File: src/rtl/seven_seg_scan_ctrl.sv
// Time-multiplexed scan controller for an N-digit common-anode 7-segment display.
// Holds one display code per digit, adds anti-ghost blanking, leading-zero blanking and a frame pulse.
module seven_seg_scan_ctrl #(
    parameter int unsigned NDIGITS      = 8,
    parameter int unsigned TICK_DIV     = 100000,
    parameter int unsigned GHOST_CYCLES = 1000,
    localparam int unsigned AW          = $clog2(NDIGITS)
) (
    input  logic               clk,
    input  logic               rst,
    input  logic               enable,
    input  logic               lzb_en,
    input  logic               wr_en,
    input  logic [AW-1:0]      wr_addr,
    input  logic [6:0]         wr_data,
    output logic [6:0]         seg_data,
    output logic [NDIGITS-1:0] an_n,
    output logic [AW-1:0]      digit_idx,
    output logic               frame_done
);

    localparam int unsigned CW       = (TICK_DIV > 1) ? $clog2(TICK_DIV) : 1;
    localparam logic [6:0]  CODE_OFF = 7'h40;

    typedef enum logic [1:0] {
        IDLE  = 2'd0,
        BLANK = 2'd1,
        SHOW  = 2'd2
    } state_t;

    state_t        state;
    logic [CW-1:0] div_cnt;
    logic [6:0]    regfile [NDIGITS];
    logic [AW-1:0] idx_nxt;
    logic          cnt_last;
    logic          ghost_done;
    logic          wr_ok;

    always_comb begin
        idx_nxt    = (digit_idx == AW'(NDIGITS - 1)) ? '0 : digit_idx + AW'(1);
        cnt_last   = (div_cnt == CW'(TICK_DIV - 1));
        ghost_done = ((32'(div_cnt) + 32'd1) >= GHOST_CYCLES);
        wr_ok      = wr_en && (32'(wr_addr) < NDIGITS);
    end

    // Display code for digit i; blanked when it and every more-significant digit hold 7'h00.
    function automatic logic [6:0] eff_code(input logic [AW-1:0] i);
        logic upper_zero;
        upper_zero = 1'b1;
        for (int j = 0; j < int'(NDIGITS); j++) begin
            if ((j >= int'(i)) && (regfile[j] != 7'h00)) upper_zero = 1'b0;
        end
        if (lzb_en && (i != '0) && upper_zero) return CODE_OFF;
        return regfile[i];
    endfunction

    function automatic logic [NDIGITS-1:0] digit_on(input logic [AW-1:0] i);
        return ~(NDIGITS'(1) << i);
    endfunction

    // Digit register file; a write never alters the code already latched for the current slot.
    always_ff @(posedge clk) begin
        if (rst) begin
            for (int k = 0; k < int'(NDIGITS); k++) regfile[k] <= CODE_OFF;
        end else if (wr_ok) begin
            regfile[wr_addr] <= wr_data;
        end
    end

    // Scan FSM: each slot is GHOST_CYCLES dark cycles followed by the lit phase.
    always_ff @(posedge clk) begin
        if (rst || !enable) begin
            state      <= IDLE;
            div_cnt    <= '0;
            digit_idx  <= '0;
            seg_data   <= CODE_OFF;
            an_n       <= '1;
            frame_done <= 1'b0;
        end else begin
            case (state)
                IDLE: begin
                    div_cnt    <= '0;
                    digit_idx  <= '0;
                    seg_data   <= eff_code('0);
                    frame_done <= 1'b0;
                    if (GHOST_CYCLES == 0) begin
                        state <= SHOW;
                        an_n  <= digit_on('0);
                    end else begin
                        state <= BLANK;
                        an_n  <= '1;
                    end
                end
                BLANK, SHOW: begin
                    if (cnt_last) begin
                        div_cnt    <= '0;
                        digit_idx  <= idx_nxt;
                        seg_data   <= eff_code(idx_nxt);
                        frame_done <= 1'b0;
                        if (GHOST_CYCLES == 0) begin
                            state <= SHOW;
                            an_n  <= digit_on(idx_nxt);
                        end else begin
                            state <= BLANK;
                            an_n  <= '1;
                        end
                    end else begin
                        div_cnt    <= div_cnt + CW'(1);
                        frame_done <= (digit_idx == AW'(NDIGITS - 1)) &&
                                      (div_cnt == CW'(TICK_DIV - 2));
                        if (ghost_done) begin
                            state <= SHOW;
                            an_n  <= digit_on(digit_idx);
                        end else begin
                            state <= BLANK;
                            an_n  <= '1;
                        end
                    end
                end
                default: begin
                    state      <= IDLE;
                    div_cnt    <= '0;
                    digit_idx  <= '0;
                    seg_data   <= CODE_OFF;
                    an_n       <= '1;
                    frame_done <= 1'b0;
                end
            endcase
        end
    end

endmodule

File: config.mk
export PLATFORM = asap7
export DESIGN_NAME = seven_seg_scan_ctrl
export DESIGN_NICKNAME = d
export VERILOG_FILES = /design/src/rtl/seven_seg_scan_ctrl.sv
export SDC_FILE = /design/constraint.sdc
export NUM_CORES = 1
export LEC_CHECK = 0
export BUFFER_PORTS_ARGS = -buffer_cell BUFx2_ASAP7_75t_R
export CAP_MARGIN = 40
export CELL_PAD_IN_SITES_DETAIL_PLACEMENT = 1
export CELL_PAD_IN_SITES_GLOBAL_PLACEMENT = 1
export CORE_ASPECT_RATIO = 1.25
export CORE_MARGIN = 1.2
export CORE_UTILIZATION = 25
export CORNER = BC
export DETAILED_ROUTE_END_ITERATION = 8
export MAX_ROUTING_LAYER = M5
export PLACE_DENSITY_LB_ADDON = 0.1
export SETUP_SLACK_MARGIN = 20.0
export SYNTH_ARGS = -nofsm -noshare
export SYNTH_HDL_FRONTEND = slang
export SYNTH_SLANG_ARGS = --single-unit
File: constraint.sdc
# times in ps, capacitances in fF
create_clock -name clk -period 310 [get_ports clk]
set_clock_uncertainty 5 [all_clocks]
set_input_delay 15.5 -clock clk [delete_from_list [all_inputs] [get_ports clk]]
set_output_delay 15.5 -clock clk [all_outputs]
set_load 2 [all_outputs]
File: asap7_excerpts/config.mk
# Excerpt of asap7/config.mk
# A value set with ?= is a default, which the design's own settings replace.
export DONT_USE_CELLS          = *x1p*_ASAP7* *xp*_ASAP7*
export DONT_USE_CELLS          += SDF* ICG*
export IO_PLACER_H             ?= M4
export IO_PLACER_V             ?= M5
export MIN_ROUTING_LAYER       ?= M2
export MIN_CLK_ROUTING_LAYER   ?= M4
export MAX_ROUTING_LAYER       ?= M7
File: asap7_excerpts/tech.lef
# Excerpt of asap7/lef/asap7_tech_1x_201209.lef
LAYER M1
  TYPE ROUTING ;
  DIRECTION VERTICAL ;
  PITCH 0.036 ;
  WIDTH 0.018 ;
END M1
LAYER M2
  TYPE ROUTING ;
  DIRECTION HORIZONTAL ;
  WIDTH 0.018 ;
  PITCH 0.045 0.036 ;
END M2
LAYER M3
  TYPE ROUTING ;
  DIRECTION VERTICAL ;
  PITCH 0.036 ;
  WIDTH 0.018 ;
END M3
LAYER M4
  TYPE ROUTING ;
  DIRECTION HORIZONTAL ;
  PITCH 0.048 ;
  WIDTH 0.024 ;
END M4
LAYER M5
  TYPE ROUTING ;
  DIRECTION VERTICAL ;
  PITCH 0.048 ;
  WIDTH 0.024 ;
END M5
LAYER M6
  TYPE ROUTING ;
  DIRECTION HORIZONTAL ;
  PITCH 0.064 ;
  WIDTH 0.032 ;
END M6
LAYER M7
  TYPE ROUTING ;
  DIRECTION VERTICAL ;
  PITCH 0.064 ;
  WIDTH 0.032 ;
  TYPE ROUTING ;
  DIRECTION VERTICAL ;
END M7
# Excerpt of asap7/lef/asap7sc7p5t_28_R_1x_220121a.lef
SITE asap7sc7p5t
  CLASS CORE ;
  SIZE 0.054 BY 0.270 ;
END asap7sc7p5t
File: asap7_excerpts/setRC.tcl
# Excerpt of asap7/setRC.tcl
# kohm/um and fF/um, for estimates until the routed wires are extracted.
set_layer_rc -layer M2 -resistance 4.62311E-02 -capacitance 1.84542E-01
set_layer_rc -layer M3 -resistance 3.63251E-02 -capacitance 1.53955E-01
set_layer_rc -layer M4 -resistance 2.03083E-02 -capacitance 1.89434E-01
set_layer_rc -layer M5 -resistance 1.93005E-02 -capacitance 1.71593E-01
set_layer_rc -layer M6 -resistance 1.18619E-02 -capacitance 1.76146E-01
set_layer_rc -layer M7 -resistance 1.25311E-02 -capacitance 1.47030E-01
set_wire_rc -signal -resistance 3.23151E-02 -capacitance 1.73323E-01
set_wire_rc -clock -resistance 5.13971E-02 -capacitance 1.44549E-01
File: asap7_excerpts/cells.lib
/* An excerpt, not the whole library; the values are those that the flow read. It holds, for a
   selection of cell families, the type with the most instances after synthesis of the first run. It
   also covers part of the worst setup path after synthesis of the first run. Some of that path's
   arcs have their delay table, in full. Where several tables fit an arc's edges, the slowest sets
   its delay; tables that set no delay on this path are left out. All files have the units and
   conditions of the first. Other cells, attributes and tables are omitted. */
/* asap7/lib/NLDM/asap7sc7p5t_AO_RVT_FF_nldm_211120.lib.gz */
library (asap7sc7p5t_AO_RVT_FF_nldm_211120) {
  delay_model : table_lookup;
  capacitive_load_unit (1,ff);
  leakage_power_unit : "1pW";
  time_unit : "1ps";
  voltage_unit : "1V";
  input_threshold_pct_fall : 50;
  input_threshold_pct_rise : 50;
  nom_temperature : 0;
  nom_voltage : 0.77;
  output_threshold_pct_fall : 50;
  output_threshold_pct_rise : 50;
  slew_lower_threshold_pct_fall : 10;
  slew_lower_threshold_pct_rise : 10;
  slew_upper_threshold_pct_fall : 90;
  slew_upper_threshold_pct_rise : 90;
  operating_conditions (PVT_0P77V_0C) {
    process : 1;
    temperature : 0;
    voltage : 0.77;
  }
  lu_table_template (delay_template_7x7_x1) {
    variable_1 : input_net_transition;
    variable_2 : total_output_net_capacitance;
  }
  cell (AO21x1_ASAP7_75t_R) {
    area : 0.08748;
    leakage_power () {
      value : 82.0151;
    }
    pin (Y) {
      direction : output;
      function : "(A1 * A2) + (B)";
      timing () {
        related_pin : "B";
        timing_sense : positive_unate;
        timing_type : combinational;
        when : "(!A1 * A2)";
        cell_fall (delay_template_7x7_x1) {
          index_1 ("5, 10, 20, 40, 80, 160, 320");
          index_2 ("0.72, 1.44, 2.88, 5.76, 11.52, 23.04, 46.08");
          values ( \
            "14.9859, 17.1689, 20.9613, 27.8794, 41.2786, 67.9014, 121.083", \
            "16.1007, 18.2854, 22.0666, 28.9953, 42.4014, 69.0261, 122.209", \
            "18.1893, 20.3957, 24.1997, 31.1317, 44.5267, 71.1549, 124.335", \
            "21.4145, 23.7052, 27.5874, 34.5734, 48.0512, 74.688, 127.859", \
            "26.231, 28.6314, 32.6428, 39.769, 53.2913, 80.0352, 133.199", \
            "33.7709, 36.3984, 40.5847, 47.8101, 61.3779, 88.0961, 141.433", \
            "45.2899, 48.1824, 52.787, 60.49, 74.245, 101.124, 154.347" \
          );
        }
      }
    }
    pin (A1) {
      direction : input;
      capacitance : 0.620008;
    }
    pin (A2) {
      direction : input;
      capacitance : 0.634173;
    }
    pin (B) {
      direction : input;
      capacitance : 0.634463;
    }
  }
}
/* asap7/lib/NLDM/asap7sc7p5t_INVBUF_RVT_FF_nldm_220122.lib.gz */
library (asap7sc7p5t_INVBUF_RVT_FF_nldm_211120) {
  lu_table_template (delay_template_7x7_x1) {
    variable_1 : input_net_transition;
    variable_2 : total_output_net_capacitance;
  }
  cell (BUFx6f_ASAP7_75t_R) {
    area : 0.1458;
    pin (Y) {
      direction : output;
      function : "A";
      timing () {
        related_pin : "A";
        timing_sense : positive_unate;
        timing_type : combinational;
        cell_fall (delay_template_7x7_x1) {
          index_1 ("5, 10, 20, 40, 80, 160, 320");
          index_2 ("2.88, 5.76, 11.52, 23.04, 46.08, 92.16, 184.32");
          values ( \
            "11.6621, 13.293, 16.0337, 20.8956, 30.1405, 48.369, 84.7359", \
            "13.3651, 14.9841, 17.745, 22.5971, 31.841, 50.0699, 86.4332", \
            "16.4406, 18.0847, 20.795, 25.6444, 34.9128, 53.1437, 89.5148", \
            "20.8547, 22.59, 25.426, 30.38, 39.6808, 57.9089, 94.2168", \
            "27.0463, 28.9333, 31.9833, 37.1106, 46.4456, 64.7215, 101.006", \
            "35.7222, 37.8226, 41.1084, 46.4533, 55.8543, 74.0139, 110.301", \
            "48.2373, 50.5824, 54.2681, 60.1279, 69.7688, 87.9994, 124.265" \
          );
        }
      }
    }
    pin (A) {
      direction : input;
      capacitance : 1.33316;
    }
  }
  cell (INVx1_ASAP7_75t_R) {
    area : 0.04374;
    leakage_power () {
      value : 32.6162;
    }
    pin (Y) {
      direction : output;
      function : "!A";
    }
    pin (A) {
      direction : input;
      capacitance : 0.683716;
    }
  }
}
/* asap7/lib/NLDM/asap7sc7p5t_OA_RVT_FF_nldm_211120.lib.gz */
library (asap7sc7p5t_OA_RVT_FF_nldm_211120) {
  cell (OA21x2_ASAP7_75t_R) {
    area : 0.10206;
    leakage_power () {
      value : 118.393;
    }
    pin (Y) {
      direction : output;
      function : "(A1 * B) + (A2 * B)";
    }
    pin (A1) {
      direction : input;
      capacitance : 0.618357;
    }
    pin (A2) {
      direction : input;
      capacitance : 0.64849;
    }
    pin (B) {
      direction : input;
      capacitance : 0.636321;
    }
  }
}
/* asap7/lib/NLDM/asap7sc7p5t_SIMPLE_RVT_FF_nldm_211120.lib.gz */
library (asap7sc7p5t_SIMPLE_RVT_FF_nldm_250407) {
  lu_table_template (delay_template_7x7) {
    variable_1 : input_net_transition;
    variable_2 : total_output_net_capacitance;
  }
  cell (NAND2x1_ASAP7_75t_R) {
    area : 0.08748;
    cell_leakage_power : 73.0228;
    leakage_power () {
      value : 73.0228;
    }
    pin (Y) {
      direction : output;
      function : "(!A) + (!B)";
    }
    pin (A) {
      direction : input;
      capacitance : 1.07898;
    }
    pin (B) {
      direction : input;
      capacitance : 1.08055;
    }
  }
  cell (OR3x4_ASAP7_75t_R) {
    area : 0.13122;
    pin (Y) {
      direction : output;
      function : "(A) + (B) + (C)";
      timing () {
        related_pin : "C";
        timing_sense : positive_unate;
        timing_type : combinational;
        cell_fall (delay_template_7x7) {
          index_1 ("5, 10, 20, 40, 80, 160, 320");
          index_2 ("2.88, 5.76, 11.52, 23.04, 46.08, 92.16, 184.32");
          values ( \
            "34.1687, 37.5568, 42.9987, 51.8624, 67.0532, 94.9519, 149.189", \
            "35.1063, 38.4922, 43.9326, 52.7975, 67.9941, 95.8719, 150.137", \
            "36.7885, 40.1743, 45.6113, 54.4858, 69.6734, 97.6124, 151.841", \
            "40.102, 43.4789, 48.9102, 57.7804, 72.9834, 100.866, 155.106", \
            "45.6716, 49.1467, 54.6932, 63.6983, 78.9848, 106.962, 161.161", \
            "54.7051, 58.2806, 64.0344, 73.2932, 88.8404, 116.937, 171.275", \
            "69.88, 73.5758, 79.6405, 89.2827, 105.235, 133.635, 188.079" \
          );
        }
      }
    }
    pin (A) {
      direction : input;
      capacitance : 0.654447;
    }
    pin (B) {
      direction : input;
      capacitance : 0.61331;
    }
    pin (C) {
      direction : input;
      capacitance : 0.642274;
    }
  }
}
/* asap7/lib/NLDM/asap7sc7p5t_SEQ_RVT_FF_nldm_220123.lib */
library (asap7sc7p5t_SEQ_RVT_FF_nldm_220123) {
  cell (DFFHQNx1_ASAP7_75t_R) {
    area : 0.2916;
    leakage_power () {
      value : 150.698;
    }
    pin (QN) {
      direction : output;
      function : "IQN";
    }
    pin (CLK) {
      direction : input;
      capacitance : 0.52201;
    }
    pin (D) {
      direction : input;
      capacitance : 0.62135;
    }
    ff (IQN,IQNN) {
      clocked_on : "CLK";
      next_state : "!D";
    }
  }
}
# Word-level counts from Yosys, hierarchy flattened
# Memories as Yosys holds them, arrays and structs flattened.
# Cells that the tools add are included.
[word_totals]
register_bits = 38
memories = 1
mem_bits_rw = 56
elab_cells = 86
out_inout_bits = 19
in_bits = 15
[classes]
reduce_logical = 27
n_lt_le_gt_ge = 8
addsub = 3
shift = 1
bitwise_logic = 3
n_eq_ne = 6
muxes = 31
[memory_table]
columns = ["name", "words", "width", "read_ports", "rd_clocked_by_memory_dff", "wr", "line_no", "text"]
rows = [
  ["regfile", 8, 7, 9, 0, 8, "33", "logic [6:0] regfile [NDIGITS];"],
]
[op_table]
columns = ["operator", "count"]
rows = [
  ["nonzero test 7 bit", 8],
  ["equality test 17 bit, second input constant", 2],
  ["2-to-1 mux 7 bit", 4],
  ["2-to-1 mux 1 bit", 21],
  ["adder 17 x 1 -> 18 bit, second input constant", 1],
  [">= comparator 18 x 10 -> 1 bit, second input constant", 1],
  ["adder 17 x 1 -> 17 bit, second input constant", 1],
  ["case mux 7 bit (2 select lines)", 1],
  ["logical AND 1 bit", 10],
  [">= comparator 3 bit, first input constant", 3],
  ["NOT 8 bit", 1],
  ["left shift 1 x 3 -> 8 bit, first input constant", 1],
  ["OR reduction 7 bit", 1],
  [">= comparator 1 x 3 -> 1 bit, first input constant", 2],
  [">= comparator 2 x 3 -> 1 bit, first input constant", 2],
  ["2-to-1 mux 3 bit", 2],
  ["2-to-1 mux 2 bit", 2],
  ["case mux 2 bit (2 select lines)", 1],
  ["OR reduction 2 bit", 2],
  ["OR reduction 4 bit", 1],
  ["adder 3 x 1 -> 3 bit, second input constant", 1],
  ["equality test 3 bit, second input constant", 1],
  ["nonzero test 3 bit", 1],
  ["OR reduction 3 bit", 1],
  ["7 further kinds", 8],
]

# Longest topological paths before layout
# Gate-level depths: netlist of the first run.
[logic_depth]
depth_word = 23
ltp_mapped = 8

# Least setup slack after synthesis of the first run
# No wires, ideal clock.
[synth_timing]
path_kind = "register to register"
from = "register div_cnt[0]"
to = "register an_n[7]"
setup_time_ps = 11.1
path_slack_ps = 59.1
arrival_time_ps = 234.8
path_stages_with_launch = 8
path_cell_list = "DFFHQNx1 OR4x2 OR3x2 BUFx6f OA211x2 AO21x1 AND5x2 OR3x4"
[synth_between]
elab_chain_len = 4
elab_cells_between_ends = 5
classes_between = "add/sub (1); order compare (1); eq/ne (1); bitwise (1); reduce/logical (1)"
[synth_rtl]
columns = ["item", "line_no", "text"]
rows = [
  ["start: declaration", "32", "logic [CW-1:0] div_cnt;"],
  ["start signal: assignment", "108", "div_cnt <= div_cnt + CW'(1);"],
  ["adder 17 x 1 -> 18 bit", "42", "ghost_done = ((32'(div_cnt) + 32'd1) >= GHOST_CYCLES);"],
  [">= comparator 18 x 10 -> 1 bit", "42", ""],
  ["NOT 1 bit (no line)", "n/a", ""],
  ["OR reduction 4 bit (no line) (*)", "n/a", ""],
  ["end signal: assignment", "88", "an_n <= digit_on('0);"],
  ["end signal: assignment", "102", "an_n <= digit_on(idx_nxt);"],
  ["end signal: assignment", "113", "an_n <= digit_on(digit_idx);"],
  ["end: declaration", "17", "output logic [NDIGITS-1:0] an_n,"],
]
# Mark *: on every way between the ends. The rest lies on a longest branch, timed or not.
# A chain may end at the register's enable or synchronous reset.

# Worst setup path after layout of the first run
# Same ends and word-level chain as after synthesis.

# The excerpt's cells in the synthesized netlist of the first run
[synth_cells_by_type]
columns = ["lib_cell", "count", "area_um2"]
rows = [
  ["DFFHQNx1", 94, 27.410],
  ["INVx1", 70, 3.062],
  ["OA21x2", 47, 4.797],
  ["AO21x1", 45, 3.937],
  ["NAND2x1", 35, 3.062],
  ["OR3x4", 3, 0.394],
  ["BUFx6f", 1, 0.146],
  ["types not in the excerpt (23)", 240, 24.422],
  ["all cells", 535, 67.228],
]

# Slew, load and delay along the worst setup path after synthesis of the first run
# No wires, ideal clock.
[synth_path_start]
path_kind = "register to register"
launch_clk_at_ps = 0.0
[synth_path_arcs]
columns = ["lib_cell", "pins", "edges", "input_transition_ps", "fanout", "load_fF", "cell_delay_ps"]
rows = [
  ["DFFHQNx1", "CLK -> QN", "rise -> fall", 0.0, 6, 4.83, 46.0],
  ["OR4x2", "A -> Y", "fall -> fall", 33.9, 7, 5.47, 43.4],
  ["OR3x2", "B -> Y", "fall -> fall", 22.7, 3, 2.99, 30.9],
  ["BUFx6f", "A -> Y", "fall -> fall", 14.4, 10, 7.44, 17.1],
  ["OA211x2", "A2 -> Y", "fall -> fall", 9.9, 1, 0.63, 22.0],
  ["AO21x1", "B -> Y", "fall -> fall", 9.3, 1, 1.01, 16.8],
  ["AND5x2", "B -> Y", "fall -> fall", 8.8, 10, 6.43, 24.3],
  ["OR3x4", "C -> Y", "fall -> fall", 20.3, 1, 0.62, 34.2],
]
[synth_capture]
arrival_time_ps = 234.8
t_required_ps = 293.9
path_slack_ps = 59.1

==> results of run 1 <==
-- stage by stage --
stage               cell area, um2  util [%]  hold WS [ps]
global route                  74.7      28.3          3.44
CTS                           74.7      28.3          3.54
detailed placement            71.9      27.2          41.5
finish                        74.7      28.3          6.48
global placement              71.9      27.2          41.4
floorplan                     67.2         -          14.1
-- kinds of logic after synthesis --
| family | after synthesis | share of synthesized area [%] |
|---|---|---|
| AO/OA/AOI/OAI | 161 | 25.1 |
| AND/OR/NAND/NOR | 173 | 24.4 |
| flip-flops | 94 | 40.8 |
| XOR/XNOR | 7 | 1.67 |
| buffers and inverters | 100 | 8.02 |
-- Yosys cell counts --
master,number
DFFHQNx1,94
XNOR2x2,5
NAND2x1,35
OA21x2,47
AND2x2,4
AND5x1,5
OR4x1,8
AND3x1,31
OR2x2,3
OR2x4,2
OR5x1,5
OA222x2,1
OR3x4,3
OR3x2,2
BUFx2,26
AND4x1,19
BUFx6f,1
OAI21x1,29
AO21x1,45
XOR2x2,2
BUFx3,2
OR4x2,3
INVx1,70
OR3x1,30
NAND3x1,1
OA211x2,37
NOR2x1,21
BUFx4f,1
OA22x2,2
AND5x2,1
-- per-layer routing --
metal | track usage [%] | part of all wire (%) | vias up | routed length (um)
M3 | 12.4 | 51 | 126 | 860
M5 | 1.38 | 1.8 | 0 | 31
M7 | - | 0 | - | 0
M4 | 1.10 | 3.1 | 27 | 52
M6 | - | 0 | 0 | 0
M2 | 13.7 | 44 | 2725 | 755
M1 | - | - | 1948 | -
-- sequential cells by signal, summed over array words and instances (netlist names) --
register    count
an_n            8
digit_idx       3
div_cnt        17
frame_done      1
regfile        56
seg_data        7
state           2
-- cell type report --
cell class	instances	area, um2	area share [%]
Multi-Input combinational cell	341	34.4	46.1
Clock buffer	12	1.34	1.79
Tap cell	134	3.91	5.23
Clock inverter	1	0.0729	0.0975
Timing Repair Buffer	59	4.51	6.03
Inverter	70	3.06	4.10
Sequential cell	94	27.4	36.7
-- worst min-delay path: cells and delay by family --
kind | cells | cell delay, ps
buf+inv | 3 | 38
compound gates | 1 | 17
-- worst max path at each step --
stage	endpoint	slack (ps)	cells after the start
finish	an_n[7]	46	6
global route	an_n[2]	39	6
CTS	an_n[7]	45	6
detailed placement	an_n[7]	42	6
global placement	an_n[7]	45	6
floorplan	an_n[7]	59	7
-- power by group --
group          internal [W]  switching (W)  total (W)
clock network      0.000105       0.000151   0.000256
logic             0.0000340      0.0000379  0.0000719
registers          0.000468     0.00000928   0.000477
total              0.000607       0.000198   0.000805
-- repair_timing --
action                     CTS  global route
setup endpoints to repair    0             0
hold endpoints to repair    58             0
hold buffers                20             0
==> summary by stage, run 1 <==
STA
The final number of hold-violating endpoints came to 0. Based on the critical path, the design can be clocked at up to 3790 MHz. Setup violations remaining at the end of the flow were counted as 0. After layout, the worst setup slack is 45.9 ps.

At the pin with the least slew margin, the transition time is 102 ps. Setup repair after global routing left no endpoint under its margin. Counting I/O delays and the setup requirement, the final critical path takes 264 ps. Dividing the final minimum period by the clock period gives 85.2%. Headroom to the max-slew limit came out at 68.2%.

Adding up every negative setup slack in the final design gives 0 ps. The number of pins exceeding their max-slew limit in the final report is 0.

Detailed routing
The starting DRC count in detailed routing is 103. The final route contains 4,826 vias. In the routed design, unresolved DRC markers number 0.

After detailed routing, the average wire length per cell comes to 2.39 um. The number of detailed-route iterations in the first pass is 4. The detailed-route vias per instance is 6.79.

The detail route stage leaves a number of antenna-violating nets equal to 0. The routed design has 1700 um of wire.

Place
Once detailed placement completed, the half-perimeter wirelength came to 1240 um. The number of placed instances, taps included, is 678. At the end of routability-driven placement, the weighted congestion stood at 0.583. During placement, the flow inserted port buffers numbering 33. The worst slack at placement is 41.6 ps.

Die
The placeable core region is 264 um2. The row count is 67. The die height is 20.7 um. The starting utilization of the core area is 25.5%. In this run the count of I/O pins placed on the die edge is 34. The total die area is 354 um2. From left edge to right edge, the die measures 17.1 um.

CTS
The number of cells upsized or downsized after cts is 0. TritonCTS built the clock tree. The clock buffer count from CTS is 9. The clock-pin transition on the worst setup and hold timing paths is 19 ps. Clock tree synthesis found a total of 94 sinks.

The H-tree depth is 3. The clock passes through at most 2 buffers. The number of setup buffers added after CTS is 0. The later pin in the worst-skew pair is clocked with a latency of 50 ps. The root buffer selected by CTS is BUFx4.

Finish
In the layout the commonest cells are 93 x DFFHQNx1, 70 x INVx1, 54 x BUFx2. The count of antenna diodes in the layout is 0. The layout-stage area growth over the synthesis result is 11.2%. The most common cell after layout, fill and taps aside is DFFHQNx1. The count of non-filler cells in the finished layout is 711. The count of fill cells added during filler insertion is 1,431. The share of layout cells above drive strength 1 is 32.1%. At the end of the flow, the number of nets in the layout was 590.

Setup path
The arrival time of data at the critical path endpoint is 306 ps. The most critical setup path has its startpoint at div_cnt[0]. Walking the worst path, the cells encountered are OR4x2, OR3x2, OR2x4, AO21x1, AND5x2, OR3x4. The kind of start point of the critical path is a flip-flop. STA classifies the critical path endpoint as a flip-flop. The launch point of the worst reg-to-reg path is div_cnt[0].

The startpoint-to-endpoint class of the critical path is flip-flop to flip-flop. The setup slack of the worst register-to-register path is 46 ps. The reg-to-reg endpoint is an_n[7]. The cell family contributing the most delay on the critical path is simple AND/OR/NAND/NOR gates. Measured in cells, the most critical reg-to-reg path has a length of 6.

The critical path contains buffers and inverters numbering 0 combined. In this run the worst path has a maximum fanout of 12. Among all stages on the critical path, the largest delay is contributed by DFFHQNx1. The required time of the worst setup path is 351 ps. The largest stage delay on the critical path is 53 ps.

Synth
When the netlist entered floorplanning its net count stood at 550. The cell count after synthesis is 535. By area the synthesized netlist is led by DFFHQNx1 41%, OA21x2 7.1%, OA211x2 6.4%, AO21x1 5.9%, OAI21x1 5.0%. The average cell area after synthesis is 0.126 um2. The top cell type's share of synthesized area is 40.8%. The number of distinct library cell variants in the gate-level netlist after synthesis is 30. The synthesized area is 67.2 um2. The share of the Yosys chip area taken by registers is 40.8%. The synthesized design spends more area on one cell type than any other, namely DFFHQNx1. The warning count from the yosys run is 1. After synthesis the netlist holds a flip-flop and latch count of 94.

GRT
The first global-routing pass estimated 2570 um of wire. The via count of the first global-routing pass is 4,516. The pin count of the biggest net entering global routing is 37. In the global route stage, overall resource usage came out at 7.70%. The residual overflow from global routing is 0.

Min path
In this run the worst hold path is classified as primary input to flip-flop. The number of stages on the worst hold path is 4. The worst-case hold path end point is regfile[7][1]. The source of the worst hold timing path is wr_data[1].

Power
Power spread over the standard cell area amounts to 10,800 nW/um2. Summing internal, switching and leakage power gives 0.000805 W. The worst IR drop on VDD is 2.50 mV. The reported leakage power is 48.8 nW.

Status
The run finished with clean final reports.

Job
The tool flagged a number of max-cap violations equal to 0.
(Power assumes the default switching activity.)
==> inputs of run 2 (changes only) <==
Settings changed: CORE_ASPECT_RATIO 1.25 to 2, GPL_ROUTABILITY_DRIVEN set to 1.
==> run 2 against run 1 <==
Against the previous run:
- final cell count is 3.7% higher
- sequential power about the same
- via count decreased by 1.8%
- global-route usage up 0.97 points
- wire length grew 12%
- utilization up 0.46 points
- worst setup slack worse by 6.6 ps
- critical endpoint is now an_n[2]
- first-iteration DRC count down 20%
- count of clock-buffer cells in the layout rose by 3
- flip-flop and latch count is the same
- largest power group unchanged
==> summary by stage, run 2 (synthesis gave the netlist of run 1 again) <==
Detailed routing
The routed wirelength normalized by instance count is 2.58 um (+7.7%). The wire length on M4 is 72 um (+38%). The detailed-route wire length is 1900 um (+12%). The starting DRC count in detailed routing is 82 (-20%). The DRC violations left is 0 (unchanged).

The M2 wire length is 654 um (-13%). The detailed-route vias per instance was 6.43 (-5.3%). The number of detailed-route iterations in the first pass is 4 (unchanged). The via total after detailed routing came to 4,737 (-1.8%). The M3 routed wirelength was 1140 um (+33%). The number of antenna-violating nets in the routed design is 0 (unchanged).

Setup path
The largest driver fanout on the critical path was 12 (unchanged). The largest individual stage delay along the critical path comes from the cell DFFHQNx1. The required time of the worst setup path came to 345 ps (-6 ps). The arrival time of data at the critical path endpoint is 306 ps (about the same). The kind of capture point of the worst setup path is a flip-flop. The largest stage delay on the critical path is 51 ps (-2 ps). The kind of start point of the critical path is a flip-flop. Traced cell by cell, the critical path runs through OR4x2, OR3x2, OR2x4, AO21x1, AND5x2, OR5x1. The setup path with the least slack is of type flip-flop to flip-flop.

CTS
The root buffer selected by CTS is BUFx8. The clock buffer count from CTS was 9 (unchanged). The clock sink total came to 94 (unchanged). TritonCTS built the clock tree.

The H-tree depth is 3 (unchanged). The number of buffers inserted by hold repair at cts is 7 (-65%). The deepest clock path buffer count is 2 (unchanged). The number of cells upsized or downsized after cts is 0 (unchanged). The clock insertion delay at the later pin of the skew report is 43 ps (-6 ps). The clock-pin transition on the worst setup and hold timing paths is 14 ps (-5 ps). The number of setup buffers added after CTS is 0 (unchanged).

Finish
In the final layout, the registers with the most flip-flops are regfile (56), div_cnt (17), an_n (8). The post-layout net count is 577 (-2.2%). The layout-stage area growth over the synthesis result is 13.1%. The fraction of the core area covered by cells at the end of the flow is 28.8% (+0.46 points). The flip-flop count of the largest register, all copies and words added is 56 (unchanged). The largest register by flop count is regfile.

The most common cell after layout, fill and taps aside is DFFHQNx1. In the layout the commonest cells are 93 x DFFHQNx1, 70 x INVx1, 47 x OA21x2. The count of antenna diodes in the layout came to 0 (unchanged). The share of layout cells above drive strength 1 is 30.9% (-1.2 points).

Place
The number of buffers added on ports is 33 (unchanged). The placer's final routability congestion estimate was 0.624 (+7.1%). The half-perimeter wire length of the detailed placement result is 1480 um (+20%).

Die
The row count is 85 (+27%). The starting utilization of the core area was 25.5% (about the same). The floorplan die width is 14.0 um (-18%). The I/O pin count came to 34 (unchanged). The total die area is 358 um2 (+1.2%). The placeable core region is 264 um2 (about the same). The die height is 25.6 um (+23%).

GRT
The residual overflow from global routing is 0 (unchanged). The via count of the first global-routing pass is 4,673 (+3.5%). The global-route wire length before repair is 2800 um (+8.8%). The pin count of the biggest net entering global routing is 35 (-5.4%). The overall track demand over capacity in global routing is 8.67% (+0.97 points).

Status
The run finished with clean final reports.

Min path
The worst hold-check path type is primary input to flip-flop.

STA
The number of pins exceeding their max-slew limit in the final report is 0 (unchanged). The time the worst path needs with I/O delays and setup is 271 ps (+6.57 ps). Setup repair after global routing left no endpoint under its margin. The worst max-slew margin expressed relative to the limit is 66.7% (-1.5 points). The final number of hold-violating endpoints is 0 (unchanged).

The final total negative setup slack is 0 ps (unchanged). The upper clock frequency limit is 3690 MHz (-2.4%). The final period utilization is 87.3% (+2.1 points). The worst-margin pin slew is 107 ps (+4.87 ps). The final setup violation count came to 0 (unchanged).

Power
The reported leakage power is 49.3 nW (+0.99%). The power per unit of standard cell area was 12,300 nW/um2 (+15%). The worst IR drop on VDD is 3.52 mV (+41%). The post-route total power was 0.000938 W (+17%).

Job
The total of max-cap violations is 0 (unchanged).
## run 2: critical path, delay by kind of cell, from the launching register on
kind	cells	cell delay [ps]
compound gates	1	20
flops	1	51
simple gates	5	184
## run 2: area by class of cell
| cell class | instances | area [um2] |
|---|---|---|
| Sequential cell | 94 | 27.4 |
| Fill cell | 1419 | 188 |
| Clock buffer | 15 | 2.62 |
| Timing Repair Buffer | 46 | 3.44 |
| Clock inverter | 1 | 0.0729 |
| Multi-Input combinational cell | 341 | 34.4 |
| Tap cell | 170 | 4.96 |
| Inverter | 70 | 3.06 |
## run 2: metal layers
layer	share of wire, %	GRT usage [%]
M2	34	11.5
M7	0	-
M6	0	-
M5	1.6	1.69
M3	60	16.6
M4	3.8	1.87
## run 2: path summary, 6_finish.rpt
check         startpoint           end  slack [ps]  depth (start not counted)
min               enable  digit_idx[2]           6                          3
max reg2reg   div_cnt[0]       an_n[2]          39                          6
max           div_cnt[0]       an_n[2]          39                          6
min reg2reg  seg_data[6]   seg_data[6]          43                          2
## run 2: where the power goes
part	switching, W	leakage (nW)	internal [W]	total [W]
logic	0.0000385	32.1	0.0000310	0.0000696
registers	0.00000938	14.8	0.000471	0.000480
clock network	0.000167	2.36	0.000221	0.000388
## run 2: stage by stage
stage,area (um2),worst slack (ps),hold WS (ps),instances
3_5_place_dp,72.8,36.8,41.3,714
3_3_place_gp,72.8,39.6,41.6,714
5_1_grt,76.0,33.4,3.96,737
2_1_floorplan,67.2,59.1,14.1,535
4_1_cts,76.0,41.5,3.35,737
6_report,76.0,39.4,6.33,737
